File: config.mk
export PLATFORM = ihp-sg13g2
export DESIGN_NAME = accum_dump_decim
export DESIGN_NICKNAME = d
export VERILOG_FILES = /design/src/rtl/accum_dump_decim_pkg.sv /design/src/rtl/accum_dump_decim_complex_accum.sv /design/src/rtl/accum_dump_decim.sv
export SDC_FILE = /design/constraint.sdc
export NUM_CORES = 1
export LEC_CHECK = 0
export ABC_AREA = 1
export BUFFER_PORTS_ARGS = -buffer_cell sg13g2_buf_2
export CELL_PAD_IN_SITES_DETAIL_PLACEMENT = 0
export CELL_PAD_IN_SITES_GLOBAL_PLACEMENT = 1
export CORE_MARGIN = 20
export CORE_UTILIZATION = 46
export CTS_BUF_LIST = sg13g2_buf_4
export DETAILED_ROUTE_END_ITERATION = 10
export GPL_TIMING_DRIVEN = 0
export PLACE_DENSITY_LB_ADDON = 0.1
export SLEW_MARGIN = 20
export SYNTH_ARGS = -nofsm -noshare
export SYNTH_HDL_FRONTEND = slang
export SYNTH_SLANG_ARGS = --single-unit
File: constraint.sdc
create_clock -name clk -period 2.17 [get_ports clk]
set_input_delay 0.217 -clock clk [delete_from_list [all_inputs] [get_ports clk]]
set_output_delay 0.217 -clock clk [all_outputs]
set_load 0.01 [all_outputs]
File: src/rtl/accum_dump_decim_pkg.sv
// Shared definitions for the integrate-and-dump decimator: complex-split helpers
// and the decimation bound.
package accum_dump_decim_pkg;

  // Largest supported log2 decimation factor.
  localparam int unsigned MaxLogDecim = 8;

  // Width of one component (re or im) of a WDTH-bit complex sample.
  function automatic int unsigned half_width(input int unsigned w);
    return w / 2;
  endfunction

  // Real part occupies the upper half of the sample.
  function automatic int unsigned re_msb(input int unsigned w);
    return w - 1;
  endfunction

  function automatic int unsigned re_lsb(input int unsigned w);
    return w / 2;
  endfunction

  // Imaginary part occupies the lower half; its lsb is always bit 0.
  function automatic int unsigned im_msb(input int unsigned w);
    return w / 2 - 1;
  endfunction

endpackage

File: src/rtl/accum_dump_decim_complex_accum.sv
// Single-component signed accumulator with load/add enables. dout is the
// arithmetically shifted value of the accumulator *including* this cycle's
// input, so the top level can capture the block average on the completing sample.
module accum_dump_decim_complex_accum
  import accum_dump_decim_pkg::*;
#(
  parameter int unsigned IW       = 16,
  parameter int unsigned LOGDECIM = 2
) (
  input  logic          clk,
  input  logic          rst,
  input  logic [IW-1:0] din,
  input  logic          load,
  input  logic          add,
  output logic [IW-1:0] dout
);

  // Growth of LOGDECIM bits makes overflow impossible over one block.
  localparam int unsigned AW = IW + LOGDECIM;

  logic signed [AW-1:0] ext;
  logic signed [AW-1:0] acc_q, acc_d;

  assign ext = AW'($signed(din));

  // Next accumulator value: load starts a block, add integrates into it.
  always_comb begin
    acc_d = acc_q;
    if (load) begin
      acc_d = ext;
    end else if (add) begin
      acc_d = acc_q + ext;
    end
  end

  // Accumulator register.
  always_ff @(posedge clk or posedge rst) begin
    if (rst) begin
      acc_q <= '0;
    end else begin
      acc_q <= acc_d;
    end
  end

  // Arithmetic shift floors toward minus infinity.
  assign dout = IW'(acc_d >>> LOGDECIM);

endmodule

File: src/rtl/accum_dump_decim.sv
// Integrate-and-dump decimator for complex samples: averages each block of
// 2**LOGDECIM valid samples and emits one sample carrying the first sample's
// metadata. error is sticky and flags metadata changes inside a block.
module accum_dump_decim
  import accum_dump_decim_pkg::*;
#(
  parameter int unsigned WDTH     = 32,
  parameter int unsigned MWDTH    = 1,
  parameter int unsigned LOGDECIM = 2
) (
  input  logic             clk,
  input  logic             rst,
  input  logic [WDTH-1:0]  in_data,
  input  logic             in_nd,
  input  logic [MWDTH-1:0] in_m,
  output logic [WDTH-1:0]  out_data,
  output logic             out_nd,
  output logic [MWDTH-1:0] out_m,
  output logic             error
);

  localparam int unsigned HalfW = half_width(WDTH);
  localparam int unsigned ReMsb = re_msb(WDTH);
  localparam int unsigned ReLsb = re_lsb(WDTH);
  localparam int unsigned ImMsb = im_msb(WDTH);
  localparam int unsigned Decim = 1 << LOGDECIM;
  // Keep the counter at least one bit wide; with LOGDECIM=0 it simply stays 0.
  localparam int unsigned CntW  = (LOGDECIM > 0) ? LOGDECIM : 1;
  localparam logic [CntW-1:0] CntLast = CntW'(Decim - 1);

  if (LOGDECIM > MaxLogDecim) begin : gen_bad_logdecim
    $error("LOGDECIM out of range");
  end
  if ((WDTH % 2) != 0) begin : gen_bad_wdth
    $error("WDTH must be even");
  end

  logic [CntW-1:0]  cnt_q, cnt_d;
  logic [MWDTH-1:0] m_cap_q, m_cap_d;
  logic             err_q, err_d;
  logic [WDTH-1:0]  out_data_q, out_data_d;
  logic             out_nd_q, out_nd_d;
  logic [MWDTH-1:0] out_m_q, out_m_d;

  logic             first, last;
  logic             acc_load, acc_add;
  logic [HalfW-1:0] avg_re, avg_im;

  assign first    = (cnt_q == '0);
  assign last     = (cnt_q == CntLast);
  assign acc_load = in_nd & first;
  assign acc_add  = in_nd & ~first;

  accum_dump_decim_complex_accum #(
    .IW       (HalfW),
    .LOGDECIM (LOGDECIM)
  ) u_acc_re (
    .clk  (clk),
    .rst  (rst),
    .din  (in_data[ReMsb:ReLsb]),
    .load (acc_load),
    .add  (acc_add),
    .dout (avg_re)
  );

  accum_dump_decim_complex_accum #(
    .IW       (HalfW),
    .LOGDECIM (LOGDECIM)
  ) u_acc_im (
    .clk  (clk),
    .rst  (rst),
    .din  (in_data[ImMsb:0]),
    .load (acc_load),
    .add  (acc_add),
    .dout (avg_im)
  );

  // Next state: count samples, capture/check metadata, dump on block completion.
  always_comb begin
    cnt_d      = cnt_q;
    m_cap_d    = m_cap_q;
    err_d      = err_q;
    out_data_d = out_data_q;
    out_nd_d   = 1'b0;
    out_m_d    = out_m_q;
    if (in_nd) begin
      cnt_d = last ? '0 : cnt_q + 1'b1;
      if (first) begin
        m_cap_d = in_m;
      end else if (in_m != m_cap_q) begin
        err_d = 1'b1;
      end
      if (last) begin
        out_nd_d   = 1'b1;
        out_data_d = {avg_re, avg_im};
        // With a single-sample block the capture register is not yet loaded.
        out_m_d    = first ? in_m : m_cap_q;
      end
    end
  end

  // State and output registers.
  always_ff @(posedge clk or posedge rst) begin
    if (rst) begin
      cnt_q      <= '0;
      m_cap_q    <= '0;
      err_q      <= 1'b0;
      out_data_q <= '0;
      out_nd_q   <= 1'b0;
      out_m_q    <= '0;
    end else begin
      cnt_q      <= cnt_d;
      m_cap_q    <= m_cap_d;
      err_q      <= err_d;
      out_data_q <= out_data_d;
      out_nd_q   <= out_nd_d;
      out_m_q    <= out_m_d;
    end
  end

  assign out_data = out_data_q;
  assign out_nd   = out_nd_q;
  assign out_m    = out_m_q;
  assign error    = err_q;

endmodule

; ---- Word-level counts from Yosys, hierarchy flattened
; Cells that the tools add are included.
[word_totals]
ramBits = 0
out_inout_bits = 35
n_memories = 0
regBits = 74
romBits = 0
latchBits = 0
word_cells = 30
input_bits = 36
[op_classes]
magnitude_cmp = 0
n_eq_ne = 2
n_shift = 0
add_sub_neg = 3
n_bitwise = 3
div = 0
n_mux = 8
mul = 0
n_reduce_logical = 4
[op_table]
columns = op, n
row1 = $mux 18, 4
row2 = $add 18x16->18, 2
row3 = $mux 1, 3
row4 = $reduce_and 3->1, 1
row5 = $add 2x1->2 const B, 1
row6 = $and 1x1->1, 2
row7 = $eq 2x2->1 const B, 1
row8 = $logic_not 2->1, 1
row9 = $mux 2, 1
row10 = $reduce_and 2->1, 1
row11 = $reduce_bool 2->1, 1
row12 = $ne 1x1->1, 1
row13 = $not 1->1, 1

; ---- Depth between registers and ports, before layout
; Gate-level depths: netlist of the first run.
[logic_depth]
ltp_word = 5
depth_mapped = 25
mapped_depth_nobuf = 25

; ---- Cells and area by module
; A second synthesis of the first run with hierarchy kept.
[hier_totals]
hier_cells = 649
area_unflattened_um2 = 8601.0
[modules_own_cells]
columns = mod, instances, area_per_inst_um2, seq_area_each_um2, cells_each
row1 = accum_dump_decim_complex_accum, 2, 2735.6, 881.8, 241
row2 = accum_dump_decim, 1, 3129.8, 1861.6, 167

; ---- Least setup slack after synthesis of the first run
; No wires, ideal clock.
[synth_timing]
kind = input to register
start = in in_data[16]
end = reg out_data_q[31] (netlist: out_data[31])
setup_ns = 0.116
n_path_buf = 0
arrival_ns = 1.660
slack_ns = 0.393
path_stages = 24
t_required_ns = 2.054
path_cell_list = nand2_2 inv_4 a21oi_2 nand2_2 nand3_1 nand2_2 nand3_1 nand2_2 nand3_1 nand2_2 nand3_1 nand2_2 nand3_1 nand2_2 nand3_1 nand2_2 nand3_1 nand2_2 nand2_2 nand2_1 nand3_1 nand2_2 nand2_2 nand2_2
[synth_via]
elab_chain_cells = 3
[synth_lines]
columns = element, line_no
row1 = "start, declared", accum_dump_decim.sv:13  ; input logic [WDTH-1:0] in_data,
row2 = $add 18x16->18, accum_dump_decim_complex_accum.sv:32  ; acc_d = acc_q + ext;
row3 = $mux 18, accum_dump_decim_complex_accum.sv:31  ; end else if (add) begin
row4 = $mux 18, accum_dump_decim_complex_accum.sv:29  ; if (load) begin
row5 = via avg_re[15], accum_dump_decim.sv:47  ; logic [HalfW-1:0] avg_re, avg_im;
row6 = "end signal, assigned", accum_dump_decim.sv:115  ; out_data_q <= out_data_d;
row7 = "end, declared", accum_dump_decim.sv:41  ; logic [WDTH-1:0] out_data_q, out_data_d;
; The timed path passes the listed nets, and every way through them passes these cells. The select of a mux whose other input is x is not followed.
; A chain may end at the register's enable or synchronous reset.

; ---- Worst setup path after layout of the first run
[layout_timing]
start = reg u_acc_re.acc_q[0]
end = reg out_data_q[31] (netlist: out_data[31])
[layout_via]
elab_chain_cells = 3
[layout_lines]
columns = element, line_no
row1 = "start, declared", accum_dump_decim_complex_accum.sv:22  ; logic signed [AW-1:0] acc_q, acc_d;
row2 = "start signal, assigned", accum_dump_decim_complex_accum.sv:39  ; acc_q <= '0;
row3 = "start signal, assigned", accum_dump_decim_complex_accum.sv:41  ; acc_q <= acc_d;
row4 = $add 18x16->18, accum_dump_decim_complex_accum.sv:32
row5 = $mux 18, accum_dump_decim_complex_accum.sv:31
row6 = $mux 18, accum_dump_decim_complex_accum.sv:29
row7 = via avg_re[15], accum_dump_decim.sv:47
; The timed path passes the listed nets, and every way through them passes these cells. The select of a mux whose other input is x is not followed.

==> results of run 1 <==
cells by family (layout without fill, tap and decap cells):
| group | Yosys count | count (layout) |
|---|---|---|
| XOR/XNOR | 11 | 11 |
| multiplexers | 29 | 29 |
| flip-flops | 74 | 74 |
| buffers and inverters | 83 | 238 |
| AO/OA/AOI/OAI | 92 | 92 |
| AND/OR/NAND/NOR | 253 | 253 |
worst max path at each step:
stage | from | endpoint | cells past startpoint
floorplan | in_data[16] | out_data[31] | 24
global placement | rst | out_data[7] | 2
detailed placement | in_data[0] | out_data[13] | 21
CTS | u_acc_re.acc_q[1] | out_data[30] | 20
global route | u_acc_re.acc_q[0] | out_data[31] | 24
finish | u_acc_re.acc_q[0] | out_data[31] | 24
worst max-delay path: stages (launching register included):
cell and delay [ps]:
dfrbpq_1 200, nand2_2 70, inv_4 30, a21oi_2 80
nand2_2 40, nand3_1 120, nand2_2 70, nand3_1 110
nand2_2 60, nand3_1 110, nand2_2 60, nand3_1 120
nand2_2 70, nand3_1 120, nand2_2 70, nand3_1 120
nand2_2 80, nand2_2 70, nand2_2 40, nand2_2 60
nand3_1 50, nand3_1 100, nand2_2 50, nand2_2 50
nand2_2 30
area by class of cell:
type	instances	area [um2]	share of cell area (%)
Inverter	68	397	4.23
Timing Repair Buffer	132	1080	11.5
Clock buffer	17	247	2.63
Multi-Input combinational cell	385	3820	40.6
Buffer	15	183	1.95
Sequential cell	74	3630	38.7
Clock inverter	6	32.7	0.348
routing by layer:
metal   up-vias  share of wire, %  global-route usage, %
Metal4        0               1.2                      0
Metal2     1799                53                   17.8
Metal5        -                 0                      0
Metal3       45                46                   12.6
Metal1     2132                 -                      -
through the flow:
stage / cells / util [%] / cell area [um2] / hold slack [ps] / power, mW
4_1_cts: 658 / 53.7 / 9080 / 111 / 5.84
3_5_place_dp: 635 / 52.1 / 8800 / 288 / 5.20
2_1_floorplan: 542 / - / 8000 / 270 / 4.55
5_1_grt: 697 / 55.6 / 9390 / 91.6 / 6.39
3_3_place_gp: 611 / 51.0 / 8630 / 273 / 5.13
6_report: 697 / 55.6 / 9390 / 129 / 5.99
sequential cells by signal, indices dropped and copies added (netlist names):
| signal | cells |
|---|---|
| out_data | 32 |
| u_acc_im.acc_q | 18 |
| u_acc_re.acc_q | 18 |
| cnt_q | 2 |
| error | 1 |
| m_cap_q | 1 |
| out_m | 1 |
| out_nd | 1 |
power breakdown:
part           internal, mW  total, mW  switching [mW]
logic                  1.09       2.34            1.25
registers              2.75       3.01           0.257
clock network         0.294      0.635           0.341
total                  4.14       5.99            1.85
layout by cell type, fill, tap and decap left out:
cell type,netlist,layout
nor3_1,2,2
buf_4,1,18
buf_8,4,4
nand2b_1,7,7
buf_1,9,72
buf_2,1,70
inv_2,6,6
a21oi_2,4,4
nand3_1,40,40
a21o_1,1,1
nand3b_1,1,1
or2_1,17,17
or2_2,5,5
dfrbpq_1,74,71
a22oi_1,22,22
inv_1,59,65
nor2_1,12,12
xor2_1,8,8
dfrbpq_2,0,3
nand2b_2,7,7
nand2_1,118,112
inv_4,3,3
and2_1,2,2
xnor2_1,3,3
o21ai_1,30,30
and3_1,2,2
nand2_2,38,44
a221oi_1,3,3
a21oi_1,32,32
mux2_1,29,29
nor2b_2,2,2
what timing repair did:
item | in CTS | in global routing
gates resized for setup | 0 | 9
setup buffers | 0 | 39
setup endpoints to repair | 0 | 13
==> metrics.md, run 1 <==
| Metric | Value |
|---|---|
| Leakage | `511 nW` |
| CTS buffer count | `17` |
| Die X | `about 170 um` |
| Synth unique cells | `30` |
| Initial antenna violation count | `0` |
| WL final | `roughly 16 mm` |
| Pre-antenna DRT Iters | `4` |
| Unrepaired setup endpoints after global routing | `yes` |
| Share of cells above drive strength 1 | `23.8%` |
| Cells after Synth | `542` |
| Clock root buffer | `buf_4` |
| Area Overhead vs Synth | `17.4%` |
| Simple-Gate Fraction of Synth Area | `27.4%` |
| # IOs | `71` |
| Final hold violation count | `0` |
| Global-route wire length before repair | `24.7 mm` |
| DR iter-0 viols | `170` |
| Violated checks | `max-fanout violations` |
| Clock-pin slew on the worst setup and hold paths | `roughly 40 ps` |
| Clk sinks | `74` |
| Hold crit path type | `in -> reg` |
| Hold Path Depth | `3` |
| Post-synthesis mux area share | `6.58%` |
| Crit path launch type | `register` |
| Synth Area per Inst | `around 15 um2` |
| Post-DP HPWL | `roughly 12 mm` |
| PD cells | `637 nW/um2` |
| Reg-to-reg endpoint | `out_data[31]` |
| Worst Path Max Fanout | `3` |
| Req. time, crit path | `roughly 2400 ps` |
| Worst skew pair latency | `290 ps` |
| Run status | `finished with violations` |
| Drt wl/cell | `23.0 um` |
| Crit. End Element | `register` |
| Final-layout fill cell count | `roughly 1,000` |
| CTS tree | `done` |
| Pins Over Slew Limit | `0` |
| Hold Startpoint | `in_data[0]` |
| N_diodes | `0` |
| Worst Reg2Reg Path Length in Cells | `24` |
| Routed via count | `3,976` |
| Gr ovfl total | `0` |
| Commonest cells post-synth | `nand2_1, dfrbpq_1, inv_1` |
| Vias in the first global route | `3,983` |
| Tap cells | `0` |
| Leading post-synthesis cells by cell area | `dfrbpq_1, nand2_1, mux2_1` |
| Compound-gate portion of the synthesized area | `11.4%` |
| Setup Crit Path Kind | `reg -> reg` |
| Max Freq | `between 0.4 and 0.5 GHz` |
| Largest family of logic cells by synthesized area | `simple AND/OR/NAND/NOR gates` |
| Max Root-Sink Buffers | `2` |
| Synth area leader | `dfrbpq_1` |
| Yosys warnings | `1` |
| Synth top area share | `45.3%` |
| Metal3 wire length | `approximately 7.4 mm` |
| Worst r2r src | `u_acc_re.acc_q[0]` |
| Syn Std Cell Area | `8000 um2` |
| Top-count cell post-synth | `nand2_1` |
| Largest net degree at the start of global routing | `17` |
| Routed wl Metal4 | `193 um` |
| #FFs+latches synth | `74` |
| DR DRC count | `0` |
| Endpoints failing setup | `0` |
| Cts hold-fix bufs | `0` |
| Die area | `a little under 30,000 um2` |
| Max IR drop VDD | `6620 uV` |
| Starting Density | `47.3%` |
| Layout net count | `729` |
| Row count | `34` |
| Core footprint | `16,900 um2` |
| Total track usage | `7.46%` |
| Setup slack, reg-to-reg | `roughly 87 ps` |
| Register area share after synthesis | `45.3%` |
| Worst hold endpoint | `u_acc_im.acc_q[0]` |
| Area share of xor/xnor cells in the synthesized design | `2.00%` |
| Slew @ Worst Pin | `256 ps` |
| Tmin final | `around 2100 ps` |
| Metal2 Wirelength | `8.47 mm` |
| WP data arrival | `2260 ps` |
| Fin crit share | `96.0%` |
| IO Port Bufs | `69` |
| PnR worst setup slack | `86.6 ps` |
| Post-route setup TNS | `0 ps` |
| Antenna Nets Post-Route | `0` |
| Net Count, Synth | `just under 600` |
| Routability cong. | `0.497` |
| DP Worst Slack | `6.81 ps` |
| Max-fanout violation count | `1` |
| Top_reg_cell synth | `dfrbpq_1` |
| CTS HTree Levels | `4` |
| Layout Skew | `7.25 ps` |
| Die height | `172 um` |
| Headroom to the max-slew limit | `89.8%` |
| Max capacitance violation total | `0` |
| Routed vias/inst | `5.70` |
Note: power is estimated with default switching activity, not from simulation.
==> run 2: changes to the inputs <==
ABC_AREA = unset   (was 1)
CORE_UTILIZATION = 47   (was 46)
==> run 2 against run 1 <==
Effect of this change: the flow still finishes with violations (max-fanout violations); sequential cell count is the same; final cell count grew 23%; sequential share of layout area shrank 6.1 points; setup slack lost 67 ps; worst hold slack lost 3.1 ps; largest cell class unchanged; core utilization grew 0.14 points; global-route usage grew 2.0 points; largest power group is now combinational logic; combinational power grew 54%; synthesized cell count grew 29%.
==> metrics.md, run 2 <==
| Metric | Value |
|---|---|
| Run status | `finished with violations` |
| Violated checks | `max-fanout violations` |
| Worst skew pair latency | `just under 300 ps` |
| Register area share after synthesis | `37.5%` |
| Max IR drop VDD | `6700 uV` |
| Starting Density | `48.3%` |
| GRT Metal3 Usage | `between 15 and 20%` |
| Setup Crit Path Kind | `reg -> reg` |
| Max FFs per register | `32` |
| #FFs+latches synth | `74` |
| Top_reg_cell synth | `dfrbpq_1` |
| Cells after Synth | `697` |
| Top-count cell post-synth | `o21ai_1` |
| Synth Area per Inst | `13.9 um2` |
| Largest net degree at the start of global routing | `17` |
| CTS HTree Levels | `4` |
| Gr ovfl total | `0` |
| Leading post-synthesis cells by cell area | `dfrbpq_1, mux2_1, o21ai_1` |
| IO Port Bufs | `61` |
| DR DRC count | `0` |
| Routed vias/inst | `6.56` |
| Hold crit path type | `in -> reg` |
| Synth area leader | `dfrbpq_1` |
| Worst path max stage delay | `270 ps` |
| Headroom to the max-slew limit | `between 80 and 90%` |
| Max Root-Sink Buffers | `2` |
| Row count | `37` |
| Die X | `183 um` |
| Max capacitance violation total | `0` |
| Crit-path cells | `nand3_1, a221oi_1, buf_2, nand4_1, a221oi_1, o21ai_1, a22oi_1, nor2b_2, buf_1, nor4_1, or3_1, mux2_1` |
| Endpoints failing setup | `0` |
| Global-route wire length before repair | `36.4 mm` |
| Unrepaired setup endpoints after global routing | `yes` |
| Grt peak-use layer | `Metal2` |
| Clk sinks | `74` |
| Critical path's slowest cell | `a221oi_1` |
| PD cells | `652 nW/um2` |
| Syn Std Cell Area | `9660 um2` |
| Tap cells | `0` |
| Routed via count | `5,629` |
| Synth unique cells | `32` |
| Pins Over Slew Limit | `0` |
| Worst Path Max Fanout | `5` |
| Clock-pin slew on the worst setup and hold paths | `50 ps` |
| Placed Cells | `800` |
| WP data arrival | `2330 ps` |
| Initial antenna violation count | `0` |
| Yosys warnings | `1` |
| Routability cong. | `~0.5` |
| Most frequent cells in the layout | `buf_1, o21ai_1, buf_2, dfrbpq_1, nor2_1` |
| Die area | `33,600 um2` |
| Hold Startpoint | `in_data[24]` |
| Layout Skew | `10.7 ps` |
| Share of cells above drive strength 1 | `13.6%` |
| Crit. End Element | `register` |
| Non-filler cells, final | `858` |
| Die height | `roughly 180 um` |
| Slew @ Worst Pin | `307 ps` |
| Commonest cells post-synth | `o21ai_1, dfrbpq_1, nor2_1` |
| Tmin final | `2150 ps` |
| Max-fanout violation count | `1` |
| Post-DP HPWL | `18.4 mm` |
| # IOs | `71` |
| Clock root buffer | `buf_4` |
| Synth top area share | `37.5%` |
| Leakage | `about 600 nW` |
| CTS tree | `done` |
| N_diodes | `0` |
| Total track usage | `a little under a tenth` |
| Drt wl/cell | `28.3 um` |
| Pre-antenna DRT Iters | `5` |
| Tot Pwr | `7.27 mW` |
| Req. time, crit path | `2340 ps` |
| Area Overhead vs Synth | `15.3%` |
| Final hold violation count | `0` |
| Setup crit start | `u_acc_re.acc_q[1]` |
| Net Count, Synth | `733` |
| Metal2 usage | `22.9%` |
| Antenna Nets Post-Route | `0` |
| Core footprint | `20,000 um2` |
| WL final | `24.2 mm` |
| CTS buffer count | `17` |
| Most common cell after layout, fill and taps aside | `buf_1` |
| Fin crit share | `99.1%` |
| Crit path launch type | `register` |
| Max Freq | `0.465 GHz` |
| Crit-path most repeated cell | `a221oi_1` |
| Worst r2r src | `u_acc_re.acc_q[1]` |
| Metal4 GRT Util | `less than 1%` |
| Layout net count | `890` |
| DR iter-0 viols | `309` |
| Vias in the first global route | `5,325` |
## run 2: changes by cell type in the layout (fill, tap and decap cells not counted), sizes merged, moves of 15 or more
| cell | previous run | this run |
|---|---|---|
| mux2 | 29 | 48 |
| nand2 | 156 | 63 |
| o21ai | 30 | 87 |
| inv | 74 | 49 |
| buf | 164 | 213 |
| nor2 | 12 | 72 |
| a221oi | 3 | 18 |
| nor3 | 2 | 20 |
## run 2: cell families (layout without fill, tap and decap cells)
kind of cell	Yosys count	after routing	share of synthesized area, %
xor+xnor	17	17	2.55
mux	48	48	9.01
flops	74	74	37.5
buf+inv	101	262	7.29
compound gates	194	194	20.3
simple gates	263	263	23.3
## run 2: final cells by class
type	count	area, um2
clock inverter	6	32.7
clock buffer	17	247
buffer	55	430
fill	1174	8860
inverter	43	234
multi-input combinational	522	5420
timing repair buffer	141	1150
sequential	74	3630
## run 2: final timing paths
| path | to | slack (ps) | cells after the start |
|---|---|---|---|
| worst min-delay path | u_acc_re.acc_q[8] | 130 | 3 |
| min in group asynchronous | u_acc_re.acc_q[11] | 590 | 4 |
| worst max register to register | out_data[29] | 20 | 12 |
| worst max-delay path | out_data[29] | 20 | 12 |
| max in group asynchronous | out_data[30] | 1070 | 6 |
| worst min register to register | out_data[15] | 280 | 2 |
## run 2: metrics by stage
step           instance area (um2)  util, %  TNS [ps]  hold WS, ps  setup slack (ps)
2_1_floorplan                 9660        -         0          260               282
3_3_place_gp                 10200     51.1     -7990          269              -146
3_5_place_dp                 10500     52.6     -1730          275              -218
4_1_cts                      10800     54.1         0          108              4.06
5_1_grt                      11100     55.7      -914         88.8              -129
6_report                     11100     55.7         0          126              19.4
## run 2: what timing repair did
action,4_1_cts,5_1_grt
gates resized for setup,2,24
hold buffers,0,0
gates cloned,0,0
endpoints found under the setup margin,11,26
pin swaps,3,24
setup buffers,2,38
## run 2: power breakdown
part	internal, mW	total [mW]	switching, mW
Clock	0.294	0.655	0.360
Combinational	1.61	3.61	2.00
Sequential	2.75	3.00	0.252
## run 2: routing by layer
layer | vias to the layer above | share of wire [%] | routed length [um]
Metal1 | 2816 | - | -
Metal2 | 2606 | 50 | 12100
Metal3 | 204 | 45 | 11000
Metal4 | 3 | 4.9 | 1190
Metal5 | - | 0.041 | 10
## run 2: worst max-delay path, delay by kind of cell, from the launching register on
| family | cells | cell delay, ps |
|---|---|---|
| AOI/OAI and AO/OA | 4 | 830 |
| buffers and inverters | 2 | 240 |
| DFF | 1 | 210 |
| muxes | 1 | 90 |
| and+or+nand+nor | 5 | 670 |
==> run 3: changes to the inputs <==
SYNTH_HIERARCHICAL = 1   (was unset)
==> run 3 against run 2 <==
Effect of this change: the run still ends with max-fanout violations unresolved; non-clock buffer count decreased by 14; final cell count decreased by 6.1%; combinational power about the same; clock skew decreased by 5.4 ps; maximum frequency increased by 4.0%; setup slack improved by 82 ps; global-route usage decreased by 0.92 points; first-iteration DRC count increased by 5.2%; synthesized cell count decreased by 5.5%; sequential power increased by 6%; clock-buffer cell count unchanged; via count decreased by 7.2%.
==> metrics.md, run 3 <==
| Metric | Value |
|---|---|
| Cells after Synth | `659` |
| Net Count, Synth | `695` |
| Final-layout fill cell count | `approximately 1,200` |
| Initial antenna violation count | `0` |
| Routability cong. | `0.488` |
| Tap cells | `0` |
| Commonest cells post-synth | `o21ai_1, dfrbpq_1, mux2_1` |
| Leakage | `605 nW` |
| Headroom to the max-slew limit | `87.9%` |
| Pins Over Slew Limit | `0` |
| Gr ovfl total | `0` |
| Clock-pin slew on the worst setup and hold paths | `50 ps` |
| DP Worst Slack | `-176 ps` |
| Fin crit share | `95.3%` |
| Routed wl Metal4 | `833 um` |
| Vias in the first global route | `4,842` |
| Synth Area per Inst | `14.5 um2` |
| Top_reg_cell synth | `dfrbpq_1` |
| Post-DP HPWL | `16.9 mm` |
| Worst Path Max Fanout | `8` |
| PnR worst setup slack | `about 100 ps` |
| CTS HTree Levels | `4` |
| Antenna Nets Post-Route | `0` |
| Metal2 Wirelength | `about 12 mm` |
| Synth top area share | `38.0%` |
| Clk sinks | `74` |
| WP data arrival | `2250 ps` |
| WL final | `21.6 mm` |
| Row count | `37` |
| Routed via count | `5,224` |
| Crit path launch type | `register` |
| Placed Cells | `around 760` |
| Run status | `finished with violations` |
| Comb pwr share | `about half` |
| Synth unique cells | `36` |
| Violated checks | `max-fanout violations` |
| Sw Share | `34.7%` |
| IO Port Bufs | `70` |
| Drt wl/cell | `roughly 27 um` |
| Post-route setup TNS | `0 ps` |
| Worst skew pair latency | `290 ps` |
| Non-filler cells, final | `roughly 800` |
| Routed vias/inst | `6.48` |
| Area Overhead vs Synth | `14.4%` |
| Reg power frac | `42.6%` |
| Crit. End Element | `register` |
| PD cells | `680 nW/um2` |
| Most frequent cells in the layout | `buf_1, buf_2, o21ai_1, dfrbpq_1, mux2_1` |
| Metal3 wire length | `8.42 mm` |
| Cts hold-fix bufs | `0` |
| Leading post-synthesis cells by cell area | `dfrbpq_1, mux2_1, o21ai_1` |
| Max IR drop VDD | `13,700 uV` |
| #FFs+latches synth | `74` |
| Yosys warnings | `5` |
| N_diodes | `0` |
| Max capacitance violation total | `0` |
| Setup Crit Path Kind | `reg -> reg` |
| Hold crit path type | `in -> reg` |
| Max Freq | `0.483 GHz` |
| Clock root buffer | `buf_4` |
| Core Util, Final | `55.0%` |
| Layout Skew | `5.28 ps` |
| Worst Reg2Reg Path Length in Cells | `19` |
| CTS tree | `done` |
| Die height | `183 um` |
| Max-fanout violation count | `1` |
| CTS buffer count | `17` |
| Register area share after synthesis | `38.0%` |
| Req. time, crit path | `2350 ps` |
| Starting Density | `48.1%` |
| Layout net count | `838` |
| Share of cells above drive strength 1 | `17.2%` |
| Switch Pwr | `2.57 mW` |
| Final hold violation count | `0` |
| Unrepaired setup endpoints after global routing | `yes` |
| Slew @ Worst Pin | `302 ps` |
| Pre-antenna DRT Iters | `5` |
| DR DRC count | `0` |
| Synth area leader | `dfrbpq_1` |
| Syn Std Cell Area | `between 9000 and 10,000 um2` |
| Max Root-Sink Buffers | `2` |
| Global-route wire length before repair | `~33 mm` |
| Endpoints failing setup | `0` |
| Hold Path Depth | `2` |
| # IOs | `71` |
| Max FFs per register | `32` |
| Die area | `about 33,000 um2` |
| Top-count cell post-synth | `o21ai_1` |
| Total track usage | `8.56%` |
| Core footprint | `19,900 um2` |
| Pint | `about 4.8 mW` |
| Clk pwr share | `8.5%` |
| Die X | `183 um` |
| DR iter-0 viols | `325` |
| Largest net degree at the start of global routing | `17` |
| Tmin final | `about 2100 ps` |
==> run 3: changes by cell type after synthesis, sizes merged, moves of 9 or more <==
cell    change
and2       -10
inv        +11
mux2       +16
nand2b      -9
nor2       -13
==> run 3: power groups by stage <==
stage	clock network [mW]	logic [mW]	registers [mW]
6_report	0.633	3.62	3.17
3_3_place_gp	0	3.31	3.16
4_1_cts	0.651	3.49	3.16
5_1_grt	0.705	3.99	3.23
3_5_place_dp	0	3.47	3.19
2_1_floorplan	0	2.52	3.16
==> run 3: final timing paths <==
check                                  start                 end  slack [ps]
max                        u_acc_re/acc_q[8]        out_data[26]         100
min                                    in_nd            cnt_q[0]          90
max reg2reg                u_acc_re/acc_q[8]        out_data[26]         100
min reg2reg                            error               error         290
max in group asynchronous                rst  u_acc_im/acc_q[16]        1210
min in group asynchronous                rst   u_acc_re/acc_q[7]         270
==> run 3: area by class of cell <==
class	instances	area, um2	share of cell area (%)
Multi-Input combinational cell	473	5060	46.3
Sequential cell	74	3630	33.2
Timing Repair Buffer	124	1050	9.57
Buffer	58	615	5.63
Inverter	54	298	2.72
Clock buffer	17	247	2.26
Clock inverter	6	32.7	0.299
==> run 3: critical path, cell delays in order, from the launching register on <==
cell	delay (ps)
dfrbpq_1	190
buf_8	70
buf_2	110
xnor2_1	120
nor3_2	130
a21oi_1	90
a22oi_1	180
buf_1	120
buf_1	80
buf_1	70
buf_1	70
buf_1	60
buf_1	70
buf_1	70
buf_1	70
buf_1	60
nand4_1	100
a22oi_1	130
buf_1	90
mux2_1	90
==> run 3: cells by family after synthesis <==
kind of cell           synth area share, %
multiplexers                          12.2
XOR/XNOR                              1.37
AO/OA/AOI/OAI                         18.8
AND/OR/NAND/NOR                       20.1
buffers and inverters                 9.52
flip-flops                            38.0
==> run 3: per-layer routing <==
layer,GRT usage [%],share of wire [%],vias up
Metal1,-,-,2659
Metal2,23.7,57,2388
Metal3,11.9,39,177
Metal4,0.108,3.9,0
Metal5,0,0,-
==> run 3: repair_timing <==
item,4_1_cts,5_1_grt
gates resized for setup,4,11
endpoints found under the setup margin,11,17
pin swaps,1,8
setup buffers,2,19
==> run 3: metrics by stage <==
| step | hold WS [ps] | power (mW) | area (um2) |
|---|---|---|---|
| after global placement | 272 | 6.48 | 10200 |
| final | 94.2 | 7.42 | 10900 |
| after CTS | 72.6 | 7.31 | 10700 |
| after detailed placement | 281 | 6.65 | 10400 |
| after global routing | 54.1 | 7.93 | 10900 |
| after floorplan | 270 | 5.68 | 9550 |
